[config.mk]
export PLATFORM = asap7
export DESIGN_NAME = mul_accumulate_unit
export DESIGN_NICKNAME = d
export VERILOG_FILES = /design/src/rtl/mul_accumulate_unit.sv
export SDC_FILE = /design/constraint.sdc
export NUM_CORES = 1
export LEC_CHECK = 0
export BUFFER_PORTS_ARGS = -buffer_cell BUFx2_ASAP7_75t_R
export CAP_MARGIN = 20
export CORE_MARGIN = 1
export CORE_UTILIZATION = 45
export CORNER = BC
export DETAILED_ROUTE_END_ITERATION = 7
export HOLD_SLACK_MARGIN = 10.0
export PLACE_DENSITY = 0.79
export RECOVER_POWER = 50
export SLEW_MARGIN = 0
export SYNTH_ARGS = -nofsm -noshare
export SYNTH_HDL_FRONTEND = slang
export SYNTH_SLANG_ARGS = --single-unit
[constraint.sdc]
# times in ps, capacitances in fF
create_clock -name clk_i -period 304 [get_ports clk_i]
set_input_delay 60.8 -clock clk_i [delete_from_list [all_inputs] [get_ports clk_i]]
set_output_delay 60.8 -clock clk_i [all_outputs]
set_load 0.5 [all_outputs]
[src/rtl/mul_accumulate_unit.sv]
// mul_accumulate_unit: iterative shift-add multiply-accumulate engine.
// Computes (multiplicand * multiplier + addend) mod 2^WORD, one multiplier bit per cycle.
// The registered result and its N/Z flags are held on accumulator_o until the next completion.
// Optional feature macro: MUL_EARLY_TERM_EN. When it is defined, RUN ends as soon as the
// remaining multiplier bits are all zero. Results are the same with or without it.
//
// Handshake: start_i is sampled only in IDLE or DONE, and only when flush_i is low.
// busy_o is high for every RUN cycle. done_o is a one-cycle pulse in DONE.
// busy_o and done_o are both decoded from the state register, so they are never high together.
// flush_i returns the unit to IDLE from any state and takes priority over start_i.
// state_o exposes the FSM state for observation.
module mul_accumulate_unit #(
    parameter int WORD = 32
) (
    input  logic            clk_i,
    input  logic            rst_n_i,
    input  logic            start_i,
    input  logic            flush_i,
    input  logic [WORD-1:0] multiplicand_i,
    input  logic [WORD-1:0] multiplier_i,
    input  logic [WORD-1:0] addend_i,
    input  logic            accumulate_en_i,
    output logic            busy_o,
    output logic            done_o,
    output logic [WORD-1:0] accumulator_o,
    output logic            n_flag_o,
    output logic            z_flag_o,
    output logic [1:0]      state_o
);

    localparam logic [1:0] ST_IDLE = 2'd0;
    localparam logic [1:0] ST_RUN  = 2'd1;
    localparam logic [1:0] ST_DONE = 2'd2;

    localparam int CW = (WORD > 1) ? $clog2(WORD) : 1;
    localparam logic [CW-1:0] LAST_COUNT = CW'(WORD - 1);

    logic [1:0]      state;
    logic [WORD-1:0] mcand;
    logic [WORD-1:0] mplier;
    logic [WORD-1:0] acc;
    logic [CW-1:0]   count;

    logic [WORD-1:0] acc_sum;
    logic [WORD-1:0] mplier_shift;
    logic            finish;
    logic            accept;

    // Per-iteration datapath values, end-of-run detection and start acceptance.
    always_comb begin
        acc_sum      = mplier[0] ? (acc + mcand) : acc;
        mplier_shift = mplier >> 1;
`ifdef MUL_EARLY_TERM_EN
        finish       = (count == LAST_COUNT) || (mplier_shift == '0);
`else
        finish       = (count == LAST_COUNT);
`endif
        accept       = start_i && !flush_i && (state != ST_RUN);
    end

    // FSM state register. A flush returns the unit to IDLE from every state.
    always_ff @(posedge clk_i or negedge rst_n_i) begin
        if (!rst_n_i) begin
            state <= ST_IDLE;
        end else if (flush_i) begin
            state <= ST_IDLE;
        end else begin
            case (state)
                ST_IDLE: if (start_i) state <= ST_RUN;
                ST_RUN:  if (finish)  state <= ST_DONE;
                ST_DONE: state <= start_i ? ST_RUN : ST_IDLE;
                default: state <= ST_IDLE;
            endcase
        end
    end

    // Operand load on an accepted start, then one shift-add iteration per RUN cycle.
    always_ff @(posedge clk_i or negedge rst_n_i) begin
        if (!rst_n_i) begin
            mcand  <= '0;
            mplier <= '0;
            acc    <= '0;
            count  <= '0;
        end else if (accept) begin
            mcand  <= multiplicand_i;
            mplier <= multiplier_i;
            acc    <= accumulate_en_i ? addend_i : '0;
            count  <= '0;
        end else if (state == ST_RUN && !flush_i) begin
            acc    <= acc_sum;
            mcand  <= mcand << 1;
            mplier <= mplier_shift;
            count  <= count + CW'(1);
        end
    end

    // Result and flags are captured only on the edge that enters DONE.
    always_ff @(posedge clk_i or negedge rst_n_i) begin
        if (!rst_n_i) begin
            accumulator_o <= '0;
            n_flag_o      <= 1'b0;
            z_flag_o      <= 1'b1;
        end else if (state == ST_RUN && !flush_i && finish) begin
            accumulator_o <= acc_sum;
            n_flag_o      <= acc_sum[WORD-1];
            z_flag_o      <= (acc_sum == '0);
        end
    end

    // Status outputs are decoded from the state register only.
    always_comb begin
        busy_o  = (state == ST_RUN);
        done_o  = (state == ST_DONE);
        state_o = state;
    end

endmodule

# Word-level counts from Yosys, hierarchy flattened

Cells that the tools add are included.

Bits of input ports: 101
Logic and storage cells: 40
Flip-flop bits (word level): 137

Muxes and demuxes: 15
Add/sub/neg operators: 2
Reduce and logical (&&, ||, !) cells: 9
Equality and inequality tests: 6

Operator list:

| cell                                                   | count |
|---|---|
| two-way mux 32 bit                                     | 8 |
| adder 32 bit                                           | 1 |
| logical NOT 32 bit                                     | 1 |
| two-way mux 5 bit                                      | 2 |
| two-way mux 2 bit                                      | 3 |
| one-hot mux 2 bit (3 select lines)                     | 1 |
| adder 5 x 1 -> 5 bit (second input constant)           | 1 |
| equality test 5 bit (second input constant)            | 1 |
| logical AND 1 bit                                      | 4 |
| inequality test 3 x 2 -> 1 bit (second input constant) | 1 |
| inequality test 3 bit (second input constant)          | 1 |
| equality test 2 x 1 -> 1 bit (second input constant)   | 1 |
| equality test 2 bit (second input constant)            | 1 |
| logical NOT 2 bit                                      | 1 |
| inequality test 2 x 1 -> 1 bit (second input constant) | 1 |
| AND reduction 2 bit                                    | 1 |
| nonzero test 2 bit                                     | 1 |
| logical NOT 1 bit                                      | 1 |
| two-way mux 1 bit                                      | 1 |

# Logic depth before layout (Yosys ltp)

Gate-level depths: netlist of the first run.

Depth after elaboration: 4
Mapped depth: 12

# Worst setup path before layout of the first run

Ideal clock, no wire load.

Path kind: register -> register
Start point: reg acc[0]
End point: reg z_flag_o
Setup time: 14.8 ps
Slack: -33.2 ps
Cell stages (with the launch flop): 13
Buffers on the path: 0
Data required time: 289.2 ps
Arrival time: 322.3 ps
Clock period less this slack: 337.2 ps
Path through: DFFASRHQNx1 > NOR2x1 > FAx1 > MAJx2 > OA21x2 > OR4x1 > AO21x1 > AO21x1 > XNOR2x2 > AND5x1 > AND5x1 > AND5x1 > AO32x2

Longest elaborated chain between the ends: 3

RTL lines:

| item                     | line | text |
|---|---|---|
| start: declaration       | 41   | `logic [WORD-1:0] acc;` |
| start signal: assignment | 87   | `acc <= accumulate_en_i ? addend_i : '0;` |
| start signal: assignment | 90   | `acc <= acc_sum;` |
| adder 32 bit             | 51   | `acc_sum = mplier[0] ? (acc + mcand) : acc;` |
| two-way mux 32 bit (*)   | 51   |  |
| logical NOT 32 bit (*)   | 106  | `z_flag_o <= (acc_sum == '0);` |
| end signal: assignment   | 106  |  |
| end: declaration         | 27   | `output logic z_flag_o,` |

Every way passes the cells marked *; elsewhere a longest branch is shown, timed or not.
A chain may end at the register's enable or synchronous reset.

# Worst setup path after layout of the first run

Start point: reg acc[1]
End point: reg z_flag_o

Same word-level chain as after synthesis.

==> results of run 1 <==
power groups by stage:
stage,logic [mW],registers [mW],clock network [mW]
after floorplan,1.97,0.841,0
after global placement,2.52,0.888,0
after detailed placement,2.55,0.891,0
after CTS,2.58,0.880,0.689
after global routing,2.72,0.891,0.712
final,2.64,0.882,0.684
through the flow:
stage	hold slack (ps)	setup slack, ps	total power, mW
2_1_floorplan	35.0	-31.7	2.81
3_3_place_gp	42.8	-34.7	3.41
3_5_place_dp	43.1	-37.8	3.44
4_1_cts	10.1	-30.2	4.15
5_1_grt	10.1	-38.7	4.32
6_report	12.8	-31.0	4.20
worst register-to-register path: stages, from the launching register on:
cell and delay, ps:
DFFASRHQNx1 50, INVx2 14, FAx1 21, MAJx2 25, OA21x2 21, OR4x1 29, AO21x1 18, AO21x1 19
XNOR2x2 22, AND5x1 26, AND5x1 28, AND5x1 27, AO32x2 21
logic make-up after synthesis:
logic type / count (synthesis) / synth area share [%]
buffers and inverters: 226 / 8.97
XOR/XNOR: 68 / 7.45
flip-flops: 136 / 35.0
AND/OR/NAND/NOR: 316 / 20.4
AO/OA/AOI/OAI: 301 / 26.3
adder cells (fa/ha/maj): 20 / 1.83
other: 1 / 0.0297
synthesized netlist by cell type, types with 3 or more instances:
cell type	n
INVx1	140
DFFASRHQNx1	136
AO21x1	82
AND2x2	69
AO222x2	62
BUFx2	59
AND3x1	52
NAND2x1	46
NOR2x1	42
XNOR2x2	36
OA21x2	30
XOR2x2	28
OAI21x1	27
OA211x2	23
OR3x1	23
AOI21x1	20
AND4x1	19
MAJx2	19
OR2x2	18
BUFx3	15
AO221x1	10
AOI211x1	10
NAND3x1	9
OA222x2	9
OR4x1	9
NOR3x1	8
AO32x1	6
AND5x1	5
OR5x1	5
BUFx4f	4
BUFx6f	4
XNOR2x1	4
AND4x2	3
AOI221x1	3
OA221x2	3
OA22x2	3
OAI22x1	3
OR4x2	3
state kept, by name, indices dropped and copies added, names as in the netlist:
| name | cells |
|---|---|
| mcand | 32 |
| count | 5 |
| mplier | 32 |
| z_flag_o | 1 |
| acc | 32 |
| state_o | 2 |
| accumulator_o | 32 |
timing repair:
item                       4_1_cts  5_1_grt
setup endpoints to repair       16       19
setup buffers                    7        5
gates resized for setup          8        5
hold endpoints to repair        16       31
hold buffers                     6       31
pin swaps                       27       23
routing by layer:
layer | GRT usage (%) | up-vias | part of all wire, %
M1 | - | 4530 | -
M2 | 27.7 | 6808 | 36
M3 | 21.0 | 1015 | 46
M4 | 3.95 | 92 | 16
M5 | 2.91 | 0 | 2.7
M6 | 0 | 0 | 0
M7 | 0 | - | 0
worst max path at each step:
| stage | slack, ps | cells after the start | from | end |
|---|---|---|---|---|
| finish | -31 | 12 | acc[1] | z_flag_o |
| global route | -39 | 13 | acc[1] | z_flag_o |
| CTS | -30 | 12 | acc[0] | z_flag_o |
| detailed placement | -38 | 12 | acc[1] | z_flag_o |
| global placement | -35 | 12 | acc[1] | z_flag_o |
| floorplan | -32 | 12 | acc[0] | z_flag_o |
cells in the final DEF (no fill, tap or decap), types with 4 or more instances in the layout:
cell         synthesis  routed
BUFx10               0      16
AOI211x1            10      10
NAND3x1              9       9
AND5x1               5       5
OA211x2             23      23
OR4x1                9       9
AO221x1             10       8
XNOR2x2             36      36
XNOR2x1              4       4
OR5x1                5       5
OAI21x1             27      27
AOI21x1             20      20
NOR2x2               0       4
TIEHIx1              1     136
BUFx2               59     179
NOR2x1              42      38
BUFx6f               4      12
INVx5                0       4
NAND2x1             46      45
OA21x2              30      30
AO222x2             62      62
INVx1              140     138
OR3x1               23      23
AND4x1              19      19
AO21x1              82      81
BUFx3               15     173
DFFASRHQNx1        136     136
AND2x2              69      69
MAJx2               19      19
NOR3x1               8       8
AO32x1               6       6
AND3x1              52      51
OR2x2               18      18
INVx3                1       5
OA222x2              9       9
XOR2x2              28      28
layout make-up:
cell class              count  area, um2  area share (%)
multi-input cells         705       82.8            44.5
flip-flops and latches    136       51.6            27.7
repair buffers            364       29.9            16.1
inverters                 142       6.28            3.38
tie cells                 136       5.95            3.20
well taps                 132       3.85            2.07
clock buffers              18       3.54            1.90
clock inverters            14       2.19            1.18
==> impl.org, run 1 <==
** Run status
- The run finished, with violations left.
- The final reports fail on setup timing.

** Detailed routing
- Dividing the detail-routed wire length by the instance count gives 2.30 um.
- The first detailed-routing pass ran for 4 iterations.
- Via-per-instance ratio :: 7.56
- After detailed routing, the M4 layer carries 590 um of wire.
- Number of DRC violations after detailed-routing iteration 0 :: 353
- The detail route stage leaves a number of antenna-violating nets equal to 0.
- Number of DRC violations after detailed routing :: 0
- After detailed routing, the wire length on M2 is 1350 um.
- The routed design has 3790 um of wire.
- Detailed routing placed a total of 1750 um of wire on M3.
- Via count :: 12400

** Synthesis
- The number of different library cells used by synthesis comes to 55.
- Sequential area share after synthesis :: 35.0%
- Synthesis inferred 136 register bits.
- Syn avg cell area :: 0.138 um2
- For this run, the number of Yosys warnings is 1.
- Share of the synthesized area in the top cell type :: 35.0%
- Yosys top cell by area :: DFFASRHQNx1
- Leading register cell type out of synthesis :: DFFASRHQNx1
- The cell count after synthesis came out at 1068.
- Post-synth ARST share :: 100%
- The synthesized netlist occupies a cell area of 147 um2.
- In the post-synthesis netlist, the biggest area contributors are DFFASRHQNx1 35%, AO222x2 7.4%, AO21x1 4.9%, INVx1 4.2%, AND2x2 4.1%.

** Cells and area
- Final instance area :: 186 um2
- Number of diodes added for antenna fixing :: 0
- The net count of the finished layout is 1604.
- The area growth from synthesis to layout is 26.4%.
- In the final layout, the share of cells above drive strength 1 is 48.1%.
- Layout Cells excl Fill :: 1647
- Final core utilization :: 57.9%
- Number of fill cells in the layout :: 1618

** Global route
- Remaining global-route overflow :: 0
- Across every metal layer, demand over resource in global routing totals 11.3%.
- Vias in the first global route :: 11000
- The first global-routing pass estimated 5790 um of wire.
- Pin count of the biggest net entering global routing :: 47

** Setup path
- Max stage delay cell, worst path :: DFFASRHQNx1
- Slowest cell delay on critical path :: 50 ps
- Along the worst path, the maximum fanout reaches 4.
- Reg2reg end :: z_flag_o
- CP cell instances :: INVx2 > FAx1 > MAJx2 > OA21x2 > OR4x1 > AO21x1 > AO21x1 > XNOR2x2 > AND5x1 > AND5x1 > AND5x1 > AO32x2
- STA puts the critical path data arrival time at 383 ps.
- STA classifies the critical path endpoint as a flip-flop.
- At the worst endpoint, the required time is 352 ps.
- Critical path's top delay family :: simple AND/OR/NAND/NOR gates
- The setup path with the least slack is of type reg -> reg.
- The worst register-to-register path has a depth of 12.
- CP most frequent cell :: AND5x1
- Buffers & Inverters on Critical Path :: 1
- Critical Path Start Type :: flip-flop
- The worst register-to-register path begins at acc[1].
- Minimum setup slack among reg-to-reg paths :: -31 ps

** Min path
- Hold-critical path endpoint :: mplier[29]
- The worst hold path was traced through 2 stages.
- Hold Path Origin :: multiplier_i[29]
- The path class of the tightest hold or removal check is in -> reg.

** Power
- The internal portion of the total power is 2.49 mW.
- The analysis attributes to net switching a power of 1.71 mW.
- Switching portion of total power :: 40.7%
- Fraction of power consumed by the clock network :: 16.3%
- The share of total power dissipated in sequential elements is 21.0%.
- Combinational cells account for 62.8% of the total power.
- Largest voltage drop on the vdd net :: 7360 uV
- Power per Cell Area :: 22600 mW/mm2
- LEAKAGE :: 107 nW

** Clock network
- Clock slew seen by the registers of the worst setup and hold paths :: 15 ps
- Number of buffers added by the clock tree synthesis step :: 17
- Counting every sink on the clock net gives 136.
- TritonCTS built the clock tree.
- The H-tree was split into 4 levels.
- CTS Root Cell :: BUFx4
- The clock reaches the later pin of the worst-skew pair after 65 ps.
- The longest clock path from root to sink contains 2 buffers.

** STA
- Max-Slew Margin vs Limit :: 36.8%
- The count of endpoints failing hold in the final timing report is 0.
- Total negative setup slack :: -131 ps
- Setup repair after global routing missed its margin :: yes
- Highest achievable clock rate :: 2.99 GHz
- Subtracting the final worst setup slack from the clock period gives 335 ps.
- At the pin with the least slew margin, the transition time is 202 ps.
- Count of final setup violators :: 12
- Clock skew on the completed layout was measured at 4.60 ps.
- Max Transition Viols Final :: 0
- Worst Slack Setup Final :: -31.0 ps
- Final critical-path share of the clock period :: 110%

** Floorplanning
- Number of standard-cell rows in the floorplan :: 66
- Measured along the y axis, the die boundary spans 20.1 um.
- 139 I/O pins were placed.
- Core footprint :: 321 um2
- Initial Util :: 45.8%
- The floorplan step set the die width to 20.1 um.
- The die covers 403 um2.

** Place
- Cell count after placement :: 1567
- Placed standard-cell area :: 176 um2
- The congestion estimate from routability-driven global placement came to 0.662.
- Summed over all nets, the half-perimeter wirelength after detailed placement is 2900 um.
- Quantity of I/O buffers inserted on ports :: 138

** Flow run
- Max-capacitance violation count :: 0
Power figures use the tool's default switching activity.
==> run 2: changes to the inputs <==
--- a/config.mk
+++ b/config.mk
@@ -11,9 +11,9 @@
 export CORE_UTILIZATION = 45
 export CORNER = BC
 export DETAILED_ROUTE_END_ITERATION = 7
-export HOLD_SLACK_MARGIN = 10.0
 export PLACE_DENSITY = 0.79
 export RECOVER_POWER = 50
+export SKIP_CTS_REPAIR_TIMING = 1
 export SLEW_MARGIN = 0
 export SYNTH_ARGS = -nofsm -noshare
 export SYNTH_HDL_FRONTEND = slang
==> run 2 against run 1 <==
Against the previous run:
- sequential share of layout area rose by 0.42 points
- global-route usage barely moved
- the run still ends with setup timing unresolved
- combinational power barely moved
==> impl.org, run 2 (same netlist as run 1, synthesis figures left out) <==
** Detailed routing
- WL M2 :: 1340 um
- Routed M3 length :: 1730 um
- Number of DRC violations after detailed-routing iteration 0 :: 283
- Dividing the detail-routed wire length by the instance count gives 2.35 um.
- Once detail routing completed, the nets flagged for antenna violations numbered 0.
- In the routed layout, each cell is associated on average with a via count of 7.61.
- Via count :: 12200
- Number of DRC violations after detailed routing :: 0
- Total wire length after detailed routing :: 3770 um
- In the detailed route, the total length drawn on M4 is 593 um.
- The first detailed-routing pass took 4 iterations.

** Clock network
- At the later pin of the worst-skew pair, clock insertion delay measures 65 ps.
- Clock slew seen by the registers of the worst setup and hold paths :: 16 ps
- CTS Root Cell :: BUFx4
- CTS tree :: done
- Worst-case clock buffer depth :: 2
- Clk sinks :: 136
- CTS built an H-tree with a depth of 4.
- TritonCTS created 17 clock buffers.

** STA
- Count of final hold-check violations :: 0
- Max-Slew Margin vs Limit :: 38.5%
- Once routing completed, OpenROAD measured the worst setup slack at -31.4 ps.
- Counting I/O delays and the setup requirement, the final critical path takes 335 ps.
- Max Transition Viols Final :: 0
- Clock Skew :: 5.00 ps
- Count of final setup violators :: 13
- Least-Margin Pin Slew :: 197 ps
- Derived from the worst setup path, the maximum achievable clock frequency is 2.98 GHz.
- Final critical-path share of the clock period :: 110%
- Setup repair after global routing could not meet its margin everywhere.

** Run status
- Violated checks :: setup timing
- The flow ran to the end, but the final reports show violations.

** Floorplanning
- After floorplanning, the core was sized to cover 321 um2.
- Number of standard-cell rows in the floorplan :: 66
- The die is 20.1 um wide.
- Area enclosed by the die boundary :: 403 um2
- The floorplan step set the die height to 20.1 um.
- Initial Util :: 45.8%
- I/O pin count :: 139

** Place
- Before CTS, the worst setup slack after placement is -37.8 ps.
- Placed wire-length estimate after detailed placement :: 2900 um
- Once placement completed, the tool counted placed cells totaling 1567.
- Quantity of I/O buffers inserted on ports :: 138
- At the end of routability-driven placement, the weighted congestion stood at 0.662.
- Placed standard-cell area :: 176 um2

** Setup path
- Critical path arrival :: 383 ps
- The worst setup path is captured at a flip-flop.
- Data on the critical path is required at its endpoint by 352 ps.
- The worst setup path is launched from a flip-flop.
- The critical path in this run is classified as reg -> reg.
- Along the worst path, the maximum fanout reaches 4.

** Cells and area
- Once layout is complete, the cells apart from fillers number 1609.
- Once layout is complete, the utilization of the core stands at 57.0%.
- Leaving out fill and tap cells, the most frequent cell in the layout is BUFx3.
- The net count of the finished layout is 1566.
- Layout Area Growth over Synthesis :: 24.5%
- Number of diodes added for antenna fixing :: 0
- Number of fill cells in the layout :: 1624
- The library cells used most frequently in the layout, excluding fill and tap cells, are 172 x BUFx3, 142 x BUFx2, 138 x INVx1.
- After routing the design area is 183 um2.
- Share of layout cells above drive strength 1 :: 46.7%

** Flow run
- Max-capacitance violation count :: 0

** Global route
- The total overflow left after global routing is 0.
- In the global route stage, overall resource usage came out at 11.3%.
- Pin count of the biggest net entering global routing :: 47
- The first global-routing pass estimated 5770 um of wire.
- The via count of the first global-routing pass is 10900.

** Power
- Largest voltage drop on the vdd net :: 7460 uV
- LEAKAGE :: 105 nW
- Power per Cell Area :: 22900 mW/mm2

** Min path
- Worst min path class :: in -> reg
run 2: cell types whose count changed in the layout (fill, tap and decap cells not counted), sizes merged:
| cell | before | now |
|---|---|---|
| BUF | 382 | 344 |
run 2: cell type report:
| cell class | count | area [um2] | area share (%) |
|---|---|---|---|
| Tie cell | 136 | 5.95 | 3.25 |
| Tap cell | 132 | 3.85 | 2.10 |
| Clock inverter | 14 | 2.19 | 1.19 |
| Clock buffer | 18 | 3.54 | 1.93 |
| Multi-Input combinational cell | 705 | 82.8 | 45.2 |
| Inverter | 142 | 6.28 | 3.43 |
| Sequential cell | 136 | 51.6 | 28.1 |
| Timing Repair Buffer | 326 | 27.1 | 14.8 |
run 2: final timing paths:
| check | from | to | slack (ps) | depth (start not counted) |
|---|---|---|---|---|
| max | acc[0] | z_flag_o | -31 | 12 |
| min | multiplier_i[31] | mplier[31] | 8 | 2 |
| max reg2reg | acc[0] | z_flag_o | -31 | 12 |
| min reg2reg | acc[31] | acc[31] | 44 | 1 |
| max in group asynchronous | rst_n_i | accumulator_o[8] | 151 | 2 |
| min in group asynchronous | rst_n_i | mcand[24] | 20 | 1 |
run 2: critical path: stages (launching register included):
cell and delay [ps]:
DFFASRHQNx1 45, NOR2x1 15, FAx1 22, MAJx2 26
OA21x2 21, OR4x1 30, AO21x1 18, AO21x1 19
XNOR2x2 22, AND5x1 26, AND5x1 28, AND5x1 27
AO32x2 21
run 2: stage by stage:
step	TNS (ps)	hold WS, ps	power (mW)
after floorplan	-33.4	35.0	2.81
after global placement	-148	42.8	3.41
after detailed placement	-204	43.1	3.44
after CTS	-264	5.85	4.12
after global routing	-273	4.41	4.31
final	-152	8.06	4.19
run 2: report_power, final:
| group | total, mW | switching, mW | internal [mW] |
|---|---|---|---|
| clock | 0.684 | 0.325 | 0.359 |
| combinational | 2.63 | 1.23 | 1.40 |
| sequential | 0.881 | 0.151 | 0.730 |
| total | 4.19 | 1.71 | 2.48 |
run 2: metal layers:
layer / up-vias / part of all wire, % / track usage, %
M1: 4454 / - / -
M7: - / 0 / 0
M2: 6697 / 36 / 27.6
M5: 2 / 2.9 / 2.89
M4: 89 / 16 / 3.96
M3: 1001 / 46 / 20.9
M6: 0 / 0.11 / 0
==> run 3: changes to the inputs <==
--- a/config.mk
+++ b/config.mk
@@ -11,7 +11,7 @@
 export CORE_UTILIZATION = 45
 export CORNER = BC
 export DETAILED_ROUTE_END_ITERATION = 7
-export PLACE_DENSITY = 0.79
+export PLACE_DENSITY = 0.77
 export RECOVER_POWER = 50
 export SKIP_CTS_REPAIR_TIMING = 1
 export SLEW_MARGIN = 0
==> constraint.sdc (replaced) <==
# times in ps, capacitances in fF
create_clock -name clk_i -period 310 [get_ports clk_i]
set_input_delay 62 -clock clk_i [delete_from_list [all_inputs] [get_ports clk_i]]
set_output_delay 62 -clock clk_i [all_outputs]
set_load 0.5 [all_outputs]
==> run 3 against run 2 <==
Against the previous run:
- the flow still finishes with violations (setup timing)
- global-route usage barely moved
- maximum frequency up 0.45%
- non-clock buffer count is 12 lower
- register-to-register slack improved by 7 ps
- critical path depth did not move
- utilization is 0.11 points lower
- clock power barely moved
- largest cell class unchanged
==> impl.org, run 3 (same netlist as run 1, synthesis figures left out) <==
** Run status
- Status :: finished, violations left
- The checks that failed: setup timing.

** Global route
- Wire length of the first global-routing pass :: 5740 um
- Global routing consumed, over all layers together, 11.2% of the routing resources.
- Vias in the first global route :: 10800
- Remaining global-route overflow :: 0
- Entering global routing, the biggest net connects 75 pins.

** Setup path
- WP data required :: 359 ps
- CP cell instances :: NOR2x1 > FAx1 > MAJx2 > OA21x2 > OR4x1 > AO21x1 > AO21x1 > XNOR2x2 > AND5x1 > AND5x1 > AND5x1 > AO32x2
- Maximum net fanout on the critical path :: 4
- The critical path in this run is classified as reg -> reg.
- Endpoint type of the worst setup path :: flip-flop
- On the critical path, the stage with the largest delay is an instance of DFFASRHQNx1.
- STA classifies the critical path startpoint as a flip-flop.
- Slowest cell delay on critical path :: 45 ps
- For the worst setup path, the data arrival time is 383 ps.
- The cell that appears most often on the critical path is AND5x1.

** STA
- Setup violations remaining at the end of the flow were counted as 9.
- Worst Slack Setup Final :: -23.9 ps
- The worst path uses 108% of the clock period.
- Counting I/O delays and the setup requirement, the final critical path takes 334 ps.
- Derived from the worst setup path, the maximum achievable clock frequency is 2.99 GHz.
- The max-slew violation count came to 0.
- Max-Slew Margin vs Limit :: 36.5%
- The count of endpoints failing hold in the final timing report is 0.
- For the pin with the worst max-slew slack, the measured transition is 203 ps.
- On the final layout, the worst clock skew is 5.62 ps.
- Setup repair after global routing missed its margin :: yes

** Clock network
- Clock slew seen by the registers of the worst setup and hold paths :: 16 ps
- Clk sinks :: 136
- The clock tree synthesis step divided the H-tree into 4 levels.
- For the worst-skew pair, the clock arrives at the later sink with an insertion delay of 65 ps.
- Number of buffers added by the clock tree synthesis step :: 17
- CTS tree :: done
- CTS Root Cell :: BUFx4
- The longest clock path from root to sink contains 2 buffers.

** Detailed routing
- Summed over all layers, the routed wires come to 3790 um.
- Once detail routing completed, the nets flagged for antenna violations numbered 0.
- After detailed routing, the number of vias per cell comes to 7.73.
- DR WL/cell :: 2.37 um
- Number of DRC violations after detailed-routing iteration 0 :: 323
- The detailed router placed 12400 vias in this run.
- Number of DRC violations after detailed routing :: 0
- The pre-antenna-repair detailed-routing pass consisted of 4 iterations.

** Cells and area
- The number of antenna diodes in the final layout is 0.
- Layout Cells excl Fill :: 1597
- At the end of the flow, the number of nets in the layout was 1554.
- In the layout the commonest cells are 156 x BUFx3, 143 x BUFx2, 139 x INVx1.
- The library cell used most frequently in the layout, excluding fill and tap cells, is BUFx3.
- From synthesis to final layout, the design area changed by 24.3%.
- Share of layout cells above drive strength 1 :: 45.9%

** Power
- The analysis attributes to cell leakage a power of 104 nW.
- The design draws 4.10 mW.
- Power spread over the standard cell area amounts to 22400 mW/mm2.
- IR analysis of the VDD net gives a maximum drop of 6900 uV.

** Floorplanning
- For this configuration, the core starts out at a cell density of 45.8%.
- The floorplan step defined a die boundary enclosing 403 um2.
- In this run the count of I/O pins placed on the die edge is 139.
- Height of the die :: 20.1 um
- The floorplan step defined a core boundary enclosing 321 um2.
- Die width :: 20.1 um
- Number of standard-cell rows in the floorplan :: 66

** Flow run
- Max-capacitance violation count :: 0

** Place
- In this run, placement finished with an instance count of 1554.
- Placer Congestion :: 0.646
- Placed wire-length estimate after detailed placement :: 2850 um
- Port buffering added 138 buffers.

** Min path
- Worst min path class :: in -> reg
[run 3: routing by layer]
metal	up-vias	track usage (%)	routed length [um]	part of all wire, %
M1	4431	-	-	-
M6	0	0	0	0
M2	6739	27.5	1330	35
M7	-	0	0	0
M5	0	2.25	90	2.4
M3	1085	21.3	1750	46
M4	97	3.94	618	16
[run 3: layout make-up]
class                           count  area, um2
Sequential cell                   136       51.6
Clock inverter                     15       3.06
Inverter                          142       6.27
Clock buffer                       17       3.37
Tap cell                          132       3.85
Tie cell                          136       5.95
Timing Repair Buffer              314       26.3
Multi-Input combinational cell    705       82.6
Fill cell                        1632        138
[run 3: where the power goes]
group / total [mW] / internal, mW / switching, mW
combinational: 2.55 / 1.35 / 1.20
sequential: 0.866 / 0.716 / 0.150
clock: 0.686 / 0.345 / 0.342
total: 4.10 / 2.41 / 1.69
[run 3: critical path: cells and delay by family (launching register included)]
kind / cells / cell delay [ps]
DFF: 1 / 45
AOI/OAI and AO/OA: 4 / 76
adders and majority gates: 2 / 46
and+or+nand+nor: 5 / 129
xor gates and xnor gates: 1 / 22
[run 3: final timing paths]
| kind | startpoint | cells past startpoint | slack, ps | to |
|---|---|---|---|---|
| setup / recovery | acc[0] | 12 | -24 | z_flag_o |
| hold / removal | multiplier_i[31] | 2 | 9 | mplier[31] |
| setup reg to reg | acc[0] | 12 | -24 | z_flag_o |
| hold reg to reg | acc[31] | 1 | 45 | acc[31] |
| max in group asynchronous | rst_n_i | 2 | 165 | accumulator_o[3] |
| min in group asynchronous | rst_n_i | 1 | 25 | mcand[27] |
[run 3: metrics by stage]
stage	TNS (ps)	worst slack (ps)	cell area (um2)	hold slack [ps]	util, %
4_1_cts	-128	-31.6	182	7.86	56.5
3_3_place_gp	-89.1	-29.4	175	42.8	54.5
3_5_place_dp	-125	-33.2	175	43.5	54.5
5_1_grt	-127	-27.6	183	5.01	56.9
2_1_floorplan	-25.7	-25.7	153	36.2	-
6_report	-85.3	-23.9	183	9.49	56.9
